[src/rtl/bidir_link_ctrl_if.sv]
// Handshake and pin-stage bundle for bidir_link_ctrl.
// master = requester/pin stage side, slave = the controller.
interface bidir_link_ctrl_if #(
   parameter int WIDTH = 8
);
   logic             start;
   logic             wr;
   logic [WIDTH-1:0] wdata;
   logic             busy;
   logic             done;
   logic [WIDTH-1:0] rdata;
   logic             dir;
   logic [WIDTH-1:0] data_out;
   logic [WIDTH-1:0] data_in;

   modport master (
      output start, wr, wdata, data_in,
      input  busy, done, rdata, dir, data_out
   );

   modport slave (
      input  start, wr, wdata, data_in,
      output busy, done, rdata, dir, data_out
   );
endinterface

[src/rtl/bidir_link_ctrl.sv]
// Half-duplex serial link controller: drives a frame MSB first, or releases the pin,
// waits a turnaround and samples a frame back in. All outputs are registered.
module bidir_link_ctrl #(
   parameter int WIDTH      = 8,
   parameter int BIT_CYCLES = 4,
   parameter int TA_CYCLES  = 2
) (
   input logic              clk,
   input logic              rst_n,
   bidir_link_ctrl_if.slave bus
);

   localparam logic [1:0] S_IDLE   = 2'd0;
   localparam logic [1:0] S_DRIVE  = 2'd1;
   localparam logic [1:0] S_TURN   = 2'd2;
   localparam logic [1:0] S_SAMPLE = 2'd3;

   localparam int BCW = (BIT_CYCLES > 1) ? $clog2(BIT_CYCLES) : 1;
   localparam int TCW = (TA_CYCLES  > 1) ? $clog2(TA_CYCLES)  : 1;
   localparam int ICW = (WIDTH      > 1) ? $clog2(WIDTH)      : 1;

   localparam logic [BCW-1:0] BC_LAST = BCW'(BIT_CYCLES - 1);
   localparam logic [TCW-1:0] TA_LAST = TCW'(TA_CYCLES - 1);
   localparam logic [ICW-1:0] IX_LAST = ICW'(WIDTH - 1);

   logic [1:0]       state_q,  state_d;
   logic [BCW-1:0]   bitcnt_q, bitcnt_d;
   logic [TCW-1:0]   tacnt_q,  tacnt_d;
   logic [ICW-1:0]   bitidx_q, bitidx_d;
   logic [WIDTH-1:0] sh_q,     sh_d;
   logic             wr_q,     wr_d;
   logic             busy_q,   busy_d;
   logic             done_q,   done_d;
   logic             dir_q,    dir_d;
   logic [WIDTH-1:0] dout_q,   dout_d;
   logic [WIDTH-1:0] rdata_q,  rdata_d;

   // Only lane 0 of the read-back bus carries data.
   logic unused_lanes;
   assign unused_lanes = ^bus.data_in;

   always_comb begin
      state_d  = state_q;
      bitcnt_d = bitcnt_q;
      tacnt_d  = tacnt_q;
      bitidx_d = bitidx_q;
      sh_d     = sh_q;
      wr_d     = wr_q;
      busy_d   = busy_q;
      done_d   = 1'b0;
      rdata_d  = rdata_q;

      case (state_q)
         S_IDLE: begin
            if (bus.start) begin
               wr_d     = bus.wr;
               sh_d     = bus.wdata;
               bitcnt_d = '0;
               tacnt_d  = '0;
               bitidx_d = '0;
               busy_d   = 1'b1;
               state_d  = bus.wr ? S_DRIVE : S_TURN;
            end
         end
         S_DRIVE: begin
            if (bitcnt_q == BC_LAST) begin
               bitcnt_d = '0;
               if (bitidx_q == IX_LAST) begin
                  bitidx_d = '0;
                  state_d  = S_TURN;
               end else begin
                  bitidx_d = bitidx_q + ICW'(1);
                  sh_d     = sh_q << 1;
               end
            end else begin
               bitcnt_d = bitcnt_q + BCW'(1);
            end
         end
         S_TURN: begin
            if (tacnt_q == TA_LAST) begin
               tacnt_d = '0;
               if (wr_q) begin
                  state_d = S_IDLE;
                  busy_d  = 1'b0;
                  done_d  = 1'b1;
               end else begin
                  state_d = S_SAMPLE;
               end
            end else begin
               tacnt_d = tacnt_q + TCW'(1);
            end
         end
         default: begin
            // Sample on the last clock of each bit period, shifting in MSB first.
            if (bitcnt_q == BC_LAST) begin
               bitcnt_d = '0;
               sh_d     = (sh_q << 1) | WIDTH'(bus.data_in[0]);
               if (bitidx_q == IX_LAST) begin
                  bitidx_d = '0;
                  state_d  = S_IDLE;
                  busy_d   = 1'b0;
                  done_d   = 1'b1;
                  rdata_d  = sh_d;
               end else begin
                  bitidx_d = bitidx_q + ICW'(1);
               end
            end else begin
               bitcnt_d = bitcnt_q + BCW'(1);
            end
         end
      endcase

      // Pin outputs are decoded from the next state so they line up with it.
      dir_d  = (state_d == S_DRIVE);
      dout_d = (state_d == S_DRIVE) ? {WIDTH{sh_d[WIDTH-1]}} : '0;
   end

   always_ff @(posedge clk or negedge rst_n) begin
      if (!rst_n) begin
         state_q  <= S_IDLE;
         bitcnt_q <= '0;
         tacnt_q  <= '0;
         bitidx_q <= '0;
         sh_q     <= '0;
         wr_q     <= 1'b0;
         busy_q   <= 1'b0;
         done_q   <= 1'b0;
         dir_q    <= 1'b0;
         dout_q   <= '0;
         rdata_q  <= '0;
      end else begin
         state_q  <= state_d;
         bitcnt_q <= bitcnt_d;
         tacnt_q  <= tacnt_d;
         bitidx_q <= bitidx_d;
         sh_q     <= sh_d;
         wr_q     <= wr_d;
         busy_q   <= busy_d;
         done_q   <= done_d;
         dir_q    <= dir_d;
         dout_q   <= dout_d;
         rdata_q  <= rdata_d;
      end
   end

   assign bus.busy     = busy_q;
   assign bus.done     = done_q;
   assign bus.dir      = dir_q;
   assign bus.data_out = dout_q;
   assign bus.rdata    = rdata_q;

endmodule

[src/flat_wrapper.sv]
// flat-port wrapper written by rule: the top's interface ports become plain ports
module bidir_link_ctrl_flat 
#(
   parameter int WIDTH      = 8,
   parameter int BIT_CYCLES = 4,
   parameter int TA_CYCLES  = 2
)
  (clk, rst_n, bus_start, bus_wr, bus_wdata, bus_data_in, bus_busy, bus_done, bus_rdata, bus_dir, bus_data_out);
  bidir_link_ctrl_if #(.WIDTH(WIDTH)) bus_i ();
  input logic clk;
  input logic rst_n;
  input wire logic [$bits(bus_i.start)-1:0] bus_start;
  input wire logic [$bits(bus_i.wr)-1:0] bus_wr;
  input wire logic [$bits(bus_i.wdata)-1:0] bus_wdata;
  input wire logic [$bits(bus_i.data_in)-1:0] bus_data_in;
  output wire logic [$bits(bus_i.busy)-1:0] bus_busy;
  output wire logic [$bits(bus_i.done)-1:0] bus_done;
  output wire logic [$bits(bus_i.rdata)-1:0] bus_rdata;
  output wire logic [$bits(bus_i.dir)-1:0] bus_dir;
  output wire logic [$bits(bus_i.data_out)-1:0] bus_data_out;
  assign bus_i.start = bus_start;
  assign bus_i.wr = bus_wr;
  assign bus_i.wdata = bus_wdata;
  assign bus_i.data_in = bus_data_in;
  assign bus_busy = bus_i.busy;
  assign bus_done = bus_i.done;
  assign bus_rdata = bus_i.rdata;
  assign bus_dir = bus_i.dir;
  assign bus_data_out = bus_i.data_out;
  bidir_link_ctrl #(.WIDTH(WIDTH), .BIT_CYCLES(BIT_CYCLES), .TA_CYCLES(TA_CYCLES)) u_core (.clk(clk), .rst_n(rst_n), .bus(bus_i));
endmodule
[config.mk]
export PLATFORM = asap7
export DESIGN_NAME = bidir_link_ctrl_flat
export DESIGN_NICKNAME = d
export VERILOG_FILES = /design/src/rtl/bidir_link_ctrl_if.sv /design/src/rtl/bidir_link_ctrl.sv /design/src/flat_wrapper.sv
export SDC_FILE = /design/constraint.sdc
export NUM_CORES = 1
export LEC_CHECK = 0
export BUFFER_PORTS_ARGS = -buffer_cell BUFx2_ASAP7_75t_R
export CORE_MARGIN = 3
export CORE_UTILIZATION = 54
export CORNER = BC
export CTS_CLUSTER_DIAMETER = 40
export DETAILED_ROUTE_END_ITERATION = 12
export HOLD_SLACK_MARGIN = 10.0
export PLACE_DENSITY = 0.91
export SETUP_SLACK_MARGIN = 50.0
export SYNTH_ARGS = -nofsm -noshare
export SYNTH_HDL_FRONTEND = slang
export SYNTH_SLANG_ARGS = --single-unit
[constraint.sdc]
# times in ps, capacitances in fF
create_clock -name clk -period 220 [get_ports clk]
set_input_delay 55 -clock clk [delete_from_list [all_inputs] [get_ports clk]]
set_output_delay 55 -clock clk [all_outputs]
set_load 2 [all_outputs]
==> results.md, run 1 <==
* DR iter-0 viols at 26
* Worst path required time at 165 ps
* Die Height at 12.4 µm
* Area delta synth->final at 26.6%
* Area contributors post-synth: DFFASRHQNx1 49%, OA21x2 5.0%, INVx1 4.9%, AO21x1 3.9%, AO221x1 3.9%
* Vias in the first global route at 1458
* DRC violation count after routing at 0
* Largest net degree at the start of global routing at 30
* Final Util at 74.7%
* Final Hold Vio Count at 0
* P_leak at between 10 and 15 nW
* GPL Wtd Cong at between 0.4 and 0.5
* Hpwl dp at roughly 360 µm
* Worst Tran Pin Value at ~94 ps
* Yosys top cell by area: DFFASRHQNx1
* Ys async rst share at between 90% and 100%
* CTS max path bufs at 2
* IO Pins at 39
* Global-route usage over all layers at 3.51%
* Final setup TNS at 0 ps
* FF-to-FF Start: u_core.state_q[0]
* CP peak stage delay at ~44 ps
* Share of cells above drive strength 1 at 39.6%
* Layout Cells excl Fill at 266
* Total number of vias at roughly 1.6k
* Worst Setup Start Kind: register
* CP arrival at 114 ps
* Clock latency on the worst-skew pair at about 37 ps
* Max frequency at 5910 MHz
* Die X at 12.4 µm
* Status: complete, no violations
* Max_slew headroom at between 70% and 80%
* Core area at around 38 µm²
* Placed Instances at 247
* Total of max-cap violations at 0
* Crit path buf inv count at 2
* CTS clock-pin slew for the worst setup and hold paths at a little over 20 ps
* Most frequent cells in the layout: 29 x BUFx2, 29 x DFFASRHQNx1, 29 x TIEHIx1
* Clock sink count at 29
* Final antenna-violating net count at 0
* Design Area, Final at ~28 µm²
* Syn Area/Cell at 0.146 µm²
* Endpoint type of the worst setup path: output pin
* CTS tree: done
* Mapped Area at roughly 22 µm²
* Peak supply drop at 9.25 mV
* DP Area at 26.3 µm²
* Worst Path Max Fanout at 8
* CTS buffer count at 5
* Input/output buffers at 31
* CTS root buf: BUFx2
* Post-synth top flop: DFFASRHQNx1
* Period minus WS final at 169 ps
* Initial Util at just under 60%
* FP Rows at 22
* Worst Hold Class: input pin to async pin
* Sequential area share after synthesis at about half
* Period utilization at between 70% and 80%
* CP max-delay cell: DFFASRHQNx1
* Fill count at 182
* Yosys reg bits at 29
* WS Path Type: register to output pin
* Skew final at between 3 and 4 ps
* Synthesized netlist cell count at about 150
* Critical-path cell list: INVx2 -> BUFx3
* Final setup fails at 0
* Die ar. at about 150 µm²
* CP delay by family, top: flip-flops
* DR vias/cell at 5.87
* Synth unique cells at 29
* First-pass GRT wire length at around 670 µm
* Top cell type's share of synthesized area at slightly below 50%
* Final Max Slew Viols at 0
* Wire length per cell at ~1.7 µm
* RSZ-0062 raised after global routing: true
* Drt pass-1 iters at 2
* Yosys Warn Count at 1
* CTS H-tree lvls at 2
* ANT cells at 0
* Grt total ovfl at 0
* CP startpoint: u_core.bus.data_out[4]
* Wirelength, routed at 458 µm
* Total power per unit cell area at around 34000 nW/µm²
* Fin nets at about 240
## what timing repair did
action	CTS	global route
endpoints found under the setup margin	20	21
hold buffers	0	0
endpoints found under the hold margin	0	0
pin swaps	3	2
setup buffers	6	5
cloned	0	0
resized for setup	2	11
## routing by layer
| metal | part of all wire, % | GRT usage, % | routed length [µm] |
|---|---|---|---|
| M5 | 7.0 | 1.97 | 32 |
| M4 | 12 | 1.83 | 54 |
| M6 | 0 | 0 | 0 |
| M2 | 35 | 7.17 | 160 |
| M7 | 0 | 0 | 0 |
| M3 | 46 | 6.34 | 211 |
## sequential cells by signal (all words and copies together) (netlist names)
name,count
u_core.bus.rdata,8
u_core.tacnt_q,1
u_core.sh_q,8
u_core.bitcnt_q,2
u_core.bus.done,1
u_core.bus.data_out,1
u_core.bitidx_q,3
u_core.bus.dir,1
u_core.wr_q,1
u_core.bus.busy,1
u_core.state_q,2
## path summary, 6_finish.rpt
check,end,slack [ps],cells past startpoint
max reg2reg,u_core.bus.data_out[4],52,5
min,u_core.tacnt_q,28,1
max in group asynchronous,u_core.bus.rdata[5],168,1
min reg2reg,u_core.bus.rdata[3],47,2
min in group clk,u_core.sh_q[6],33,2
max,bus_data_out[1],51,2
## report_power, final
group	switching (mW)	leakage, nW	internal [mW]	total [mW]
sequential	0.0547	3.24	0.288	0.343
clock	0.0676	0.462	0.0589	0.126
combinational	0.244	10.4	0.261	0.505
## cell type report
| cell class | count | area (µm²) | share of cell area (%) |
|---|---|---|---|
| repair buffers | 47 | 3.89 | 13.8 |
| multi-input cells | 84 | 9.01 | 31.9 |
| clock inverters | 1 | 0.0729 | 0.258 |
| flip-flops and latches | 29 | 11.0 | 38.9 |
| tie cells | 29 | 1.27 | 4.49 |
| clock buffers | 7 | 0.612 | 2.17 |
| inverters | 25 | 1.12 | 3.97 |
| well taps | 44 | 1.28 | 4.54 |
## kinds of logic (layout without fill, tap and decap cells)
group | count (synthesis) | after routing | synth area share (%)
AND/OR/NAND/NOR | 44 | 44 | 19.0
AO/OA/AOI/OAI | 39 | 39 | 20.4
buffers and inverters | 39 | 80 | 10.5
flip-flops | 29 | 29 | 49.2
other | 1 | 29 | 0.196
XOR/XNOR | 1 | 1 | 0.718
## synth_stat cells, types with 3 or more instances
cell,count
OR2x2,3
AO21x1,10
OAI21x1,4
NOR2x1,9
NAND2x1,10
AND3x1,6
OA21x2,11
AND2x2,9
DFFASRHQNx1,29
BUFx2,9
INVx1,25
AO221x1,6
## per-stage QoR
step / hold WS, ps / total power [mW] / setup WS (ps)
CTS: 30.1 / 0.936 / 49.6
finish: 28.3 / 0.974 / 50.8
detailed placement: 48.6 / 0.838 / 39.2
global placement: 47.3 / 0.830 / 41.0
global route: 28.2 / 1.01 / 45.7
floorplan: 38.1 / 0.729 / 50.3
No activity file was read; power rests on OpenSTA's default activity.
==> inputs of run 2 (changes only) <==
- clock period: 220 -> 160 ps (I/O delays scaled with it)
==> run 2 against run 1 <==
The flow now finishes with violations (negative setup slack). Clock skew is 0.35 ps higher. Critical path type is now register to register. Non-clock buffer count is 32 higher. Highest routed layer unchanged. Count of clock-buffer cells in the layout stayed put. Routed wire length is 52% higher.
==> results.md, run 2 (same netlist as run 1, synthesis figures left out) <==
* FP Rows at 22
* Share of cells above drive strength 1 at approximately half
* Clock sink count at 29
* CTS buffer count at 5
* Design Area, Final at between 30 and 40 µm²
* Crit path buf inv count at 1
* Hpwl dp at approximately 360 µm
* Grt total ovfl at 0
* CP delay by family, top: simple AND/OR/NAND/NOR gates
* CTS tree: done
* First-pass GRT wire length at ~840 µm
* Largest net degree at the start of global routing at 30
* Worst Hold Class: input pin to async pin
* Reg2reg path depth at 4
* Endpoint type of the worst setup path: register
* Die Height at approximately 12 µm
* Fin nets at 274
* DR vias/cell at approximately 6.3
* Violated checks: negative setup slack
* P_leak at slightly below 20 nW
* Wire length per cell at around 2.3 µm
* Hold slack at approximately 13 ps
* Initial Util at between 50% and 60%
* Vias in the first global route at between 1.5k and 2k
* Peak supply drop at between 15 and 20 mV
* CP arrival at 197 ps
* Worst Setup Start Kind: register
* Layout Cells excl Fill at 299
* Skew final at between 3 and 4 ps
* Period utilization at 106%
* DRC violation count after routing at 0
* Fin worst setup slack at -9.92 ps
* Die ar. at 154 µm²
* Critical-path cell list: OR5x2 -> BUFx6f -> NOR3x2 -> OA21x2
* DR iter-0 viols at 61
* Total number of vias at between 1.5k and 2k
* GPL Wtd Cong at between 0.4 and 0.5
* Drt pass-1 iters at 2
* Global-route usage over all layers at about 4.3%
* Clock latency on the worst-skew pair at 39 ps
* Status: finished with violations
* WS Path Type: register to register
* CTS root buf: BUFx2
* RSZ-0062 raised after global routing: true
* Die X at between 10 and 15 µm
* Max frequency at between 5000 and 6000 MHz
* ANT cells at 0
* Most common cell after layout, fill and taps aside: BUFx3
* Area delta synth->final at 49.2%
* Total of max-cap violations at 0
* CP max-delay cell: OR5x2
* CTS H-tree lvls at 2
* Final Max Slew Viols at 0
* Worst path required time at around 190 ps
* Core area at between 30 and 40 µm²
* CTS max path bufs at 2
* Fill count at approximately 100
* Placed Instances at 260
* Worst Path Max Fanout at 7
* Total power per unit cell area at a little under 50000 nW/µm²
* DP Area at ~28 µm²
* Post-CTS Hold Buffers at 0
* Final antenna-violating net count at 0
* Final setup TNS at -97.8 ps
* CP peak stage delay at roughly 54 ps
* CTS clock-pin slew for the worst setup and hold paths at between 20 and 25 ps
* Wirelength, routed at between 600 and 700 µm
* Input/output buffers at 31
* Period minus WS final at about 170 ps
* IO Pins at 39
* Most frequent cells in the layout: 48 x BUFx3, 29 x DFFASRHQNx1, 29 x TIEHIx1
* Final setup fails at 20
* Worst Tran Pin Value at 92.8 ps
* Max_slew headroom at a little under three quarters
* Worst path depth at 4
* Final Hold Vio Count at 0
run 2: cell types whose count changed in the layout (fill, tap and decap cells not counted), sizes merged:
| cell | before | now |
|---|---|---|
| BUF | 54 | 86 |
| NOR3 | 2 | 3 |
run 2: repair_timing:
action                                 in CTS  in global routing
pin swaps                                  21                  6
setup buffers                              21                  9
gates cloned                                1                  0
resized for setup                          41                 10
endpoints found under the hold margin       0                  0
setup endpoints to repair                  48                 48
run 2: power by group:
group          internal (mW)  switching [mW]  total, mW
combinational          0.559           0.445       1.00
sequential             0.396          0.0719      0.468
clock                 0.0811           0.103      0.184
total                   1.04           0.620       1.66
run 2: worst paths after layout:
path / startpoint / endpoint / slack (ps)
max in group asynchronous: rst_n / u_core.sh_q[7] / 126
worst min-delay path: rst_n / u_core.bus.rdata[7] / 13
worst min register to register: u_core.sh_q[4] / u_core.bus.rdata[5] / 48
min in group clk: bus_wdata[6] / u_core.sh_q[6] / 17
worst max-delay path: u_core.bitidx_q[0] / u_core.bus.rdata[7] / -10
worst max register to register: u_core.bitidx_q[0] / u_core.bus.rdata[7] / -10
run 2: area by class of cell:
| type | count | area [µm²] | share of cell area (%) |
|---|---|---|---|
| tap | 44 | 1.28 | 3.85 |
| inverter | 25 | 1.14 | 3.42 |
| sequential | 29 | 11.0 | 33.0 |
| multi-input combinational | 85 | 9.74 | 29.2 |
| timing repair buffer | 79 | 8.19 | 24.6 |
| clock inverter | 1 | 0.0729 | 0.219 |
| tie | 29 | 1.27 | 3.81 |
| clock buffer | 7 | 0.612 | 1.84 |
run 2: per-layer routing:
metal  global-route usage [%]  routed length [µm]
M2                       7.86                 211
M3                       9.87                 368
M4                       1.94                  89
M5                       1.12                  29
M6                          0                   0
M7                          0                   0
run 2: worst reg2reg max path: stages (launching register included):
cell	delay, ps
DFFASRHQNx1	46
OR5x2	54
BUFx6f	22
NOR3x2	14
OA21x2	22
run 2: metrics by stage:
stage	utilization, %	worst slack, ps	total power, mW
floorplan	-	-9.53	1.03
global placement	73.3	-12.4	1.15
CTS	84.4	-4.64	1.54
global route	88.0	-9.56	1.70
finish	88.0	-9.92	1.66
detailed placement	73.3	-13.7	1.17
==> inputs of run 3 (changes only) <==
- clock period: 160 -> 194 ps (I/O delays scaled with it)
==> run 3 against run 2 <==
The run now ends clean. Cell count shrank 1.7%. Worst hold slack gained 9.7 ps. Worst setup slack gained 38 ps. Via count shrank 4.9%. First-iteration DRC count grew 39%. Sequential power shrank 17%. Non-clock buffer count shrank 4. Clock skew is essentially flat. Flip-flop and latch count is the same. Combinational power shrank 23%. Clock power grew 4%. Critical path type unchanged. Largest cell class unchanged.
==> results.md, run 3 (same netlist as run 1, synthesis figures left out) <==
* Footprint of the multi-input gates at 9.91 µm²
* Wire length per cell at between 2 and 2.5 µm
* DR vias/cell at approximately 6.1
* Fin nets at ~270
* M4 Use GR at under 10%
* Status: complete, no violations
* Final antenna-violating net count at 0
* Endpoint type of the worst setup path: register
* Input/output buffers at 31
* Period minus WS final at ~170 ps
* ANT cells at 0
* Die X at ~12 µm
* Max frequency at between 6000 and 7000 MHz
* Total power per unit cell area at 41500 nW/µm²
* Hpwl dp at 353 µm
* Reg2reg end: u_core.bitidx_q[1]
* Clock latency on the worst-skew pair at roughly 38 ps
* DR iter-0 viols at 85
* Final setup fails at 0
* FF-to-FF Start: u_core.state_q[1]
* Worst path required time at around 220 ps
* Die ar. at around 150 µm²
* Register area at roughly 11 µm²
* Fill count at about 140
* Core area at 37.8 µm²
* Largest net degree at the start of global routing at 30
* Most common cell after layout, fill and taps aside: BUFx3
* Peak supply drop at roughly 12 mV
* Initial Util at around 60%
* Grt total ovfl at 0
* Reg2reg path depth at 6
* M3 global-route usage at under 10%
* FP Rows at 22
* Worst Tran Pin Value at 91.5 ps
* P_leak at 19.3 nW
* DRC violation count after routing at 0
* WS Path Type: register to register
* Post-CTS Hold Buffers at 0
* CTS clock-pin slew for the worst setup and hold paths at roughly 23 ps
* GRT Max-Usage Layer: M3
* Area delta synth->final at 46.0%
* Share of cells above drive strength 1 at about half
* Worst Setup Start Kind: register
* Worst Path Max Fanout at 6
* Max_slew headroom at roughly 71%
* M2 Usage GRT at 7.87%
* Skew final at between 3 and 4 ps
* CTS tree: done
* Die Height at 12.4 µm
* CTS buffer count at 5
* Vias in the first global route at 1643
* Global-route usage over all layers at between 4 and 5%
* CTS root buf: BUFx2
* RSZ-0062 raised after global routing: true
* First-pass GRT wire length at about 840 µm
* R2R setup slack at 28 ps
* Worst Hold Class: input pin to async pin
* GPL Wtd Cong at approximately 0.46
* Final Max Slew Viols at 0
* Period utilization at about 85%
* Drt pass-1 iters at 3
* CP max-delay cell: DFFASRHQNx1
* Total number of vias at 1798
* Final setup TNS at 0 ps
* CTS max path bufs at 2
* Clock sink count at 29
* Total of max-cap violations at 0
* Power, Total at about 1.4 mW
* Wirelength, routed at 620 µm
* CTS H-tree lvls at 2
* Final Hold Vio Count at 0
* Hold slack at roughly 23 ps
* CP peak stage delay at 56 ps
* CP arrival at 192 ps
* Critical-path cell list: BUFx3 -> AND3x4 -> BUFx6f -> NOR2x2 -> AO21x1 -> OA21x2
* IO Pins at 39
* Most frequent cells in the layout: 52 x BUFx3, 29 x DFFASRHQNx1, 29 x TIEHIx1
[run 3: layer usage]
metal	vias up	routed length, µm
M1	654	-
M2	1003	188
M3	120	349
M4	21	62
M5	0	19
M6	0	0
M7	-	0
[run 3: how the worst max path moves through the flow]
| stage | from | to | slack [ps] | cells after the start |
|---|---|---|---|---|
| 2_1_floorplan | u_core.bitcnt_q[0] | u_core.bus.rdata[1] | 24 | 4 |
| 3_3_place_gp | u_core.state_q[0] | u_core.bus.data_out[4] | 9 | 4 |
| 3_5_place_dp | u_core.state_q[0] | u_core.bus.data_out[4] | 6 | 4 |
| 4_1_cts | u_core.bus.data_out[4] | bus_data_out[0] | 29 | 2 |
| 5_1_grt | u_core.bus.data_out[4] | bus_data_out[0] | 24 | 2 |
| 6_report | u_core.state_q[1] | u_core.bitidx_q[1] | 28 | 6 |
[run 3: critical path: cells and delay by family, from the launching register on]
family,cells,cell delay [ps]
AND/OR/NAND/NOR,2,31
AO/OA/AOI/OAI,2,27
buffers and inverters,2,39
flip-flops,1,56
[run 3: report_power, final]
group,switching [mW],total (mW),internal (mW),leakage [nW]
Sequential,0.0639,0.390,0.327,3.24
Clock,0.0848,0.192,0.107,0.739
Combinational,0.348,0.772,0.424,15.3
Total,0.497,1.35,0.857,19.3
[run 3: cell type report]
| type | count | area share, % |
|---|---|---|
| timing repair buffer | 75 | 21.6 |
| sequential | 29 | 33.7 |
| tap | 44 | 3.94 |
| clock inverter | 1 | 0.268 |
| inverter | 25 | 3.67 |
| multi-input combinational | 84 | 30.4 |
| clock buffer | 7 | 2.55 |
| tie | 29 | 3.89 |
[run 3: what timing repair did]
action | in CTS | in global routing
setup buffers | 29 | 7
gates resized for setup | 31 | 23
setup endpoints to repair | 47 | 44
pin swaps | 20 | 11
cloned | 1 | 0
[run 3: through the flow]
stage / utilization (%) / setup slack (ps) / std cells / area (µm²)
final: 86.1 / 28.4 / 294 / 32.6
after global routing: 86.1 / 24.0 / 294 / 32.6
after CTS: 82.5 / 29.3 / 287 / 31.2
after detailed placement: 70.1 / 6.21 / 249 / 26.5
after global placement: 70.1 / 8.80 / 249 / 26.5
after floorplan: - / 24.5 / 181 / 23.7
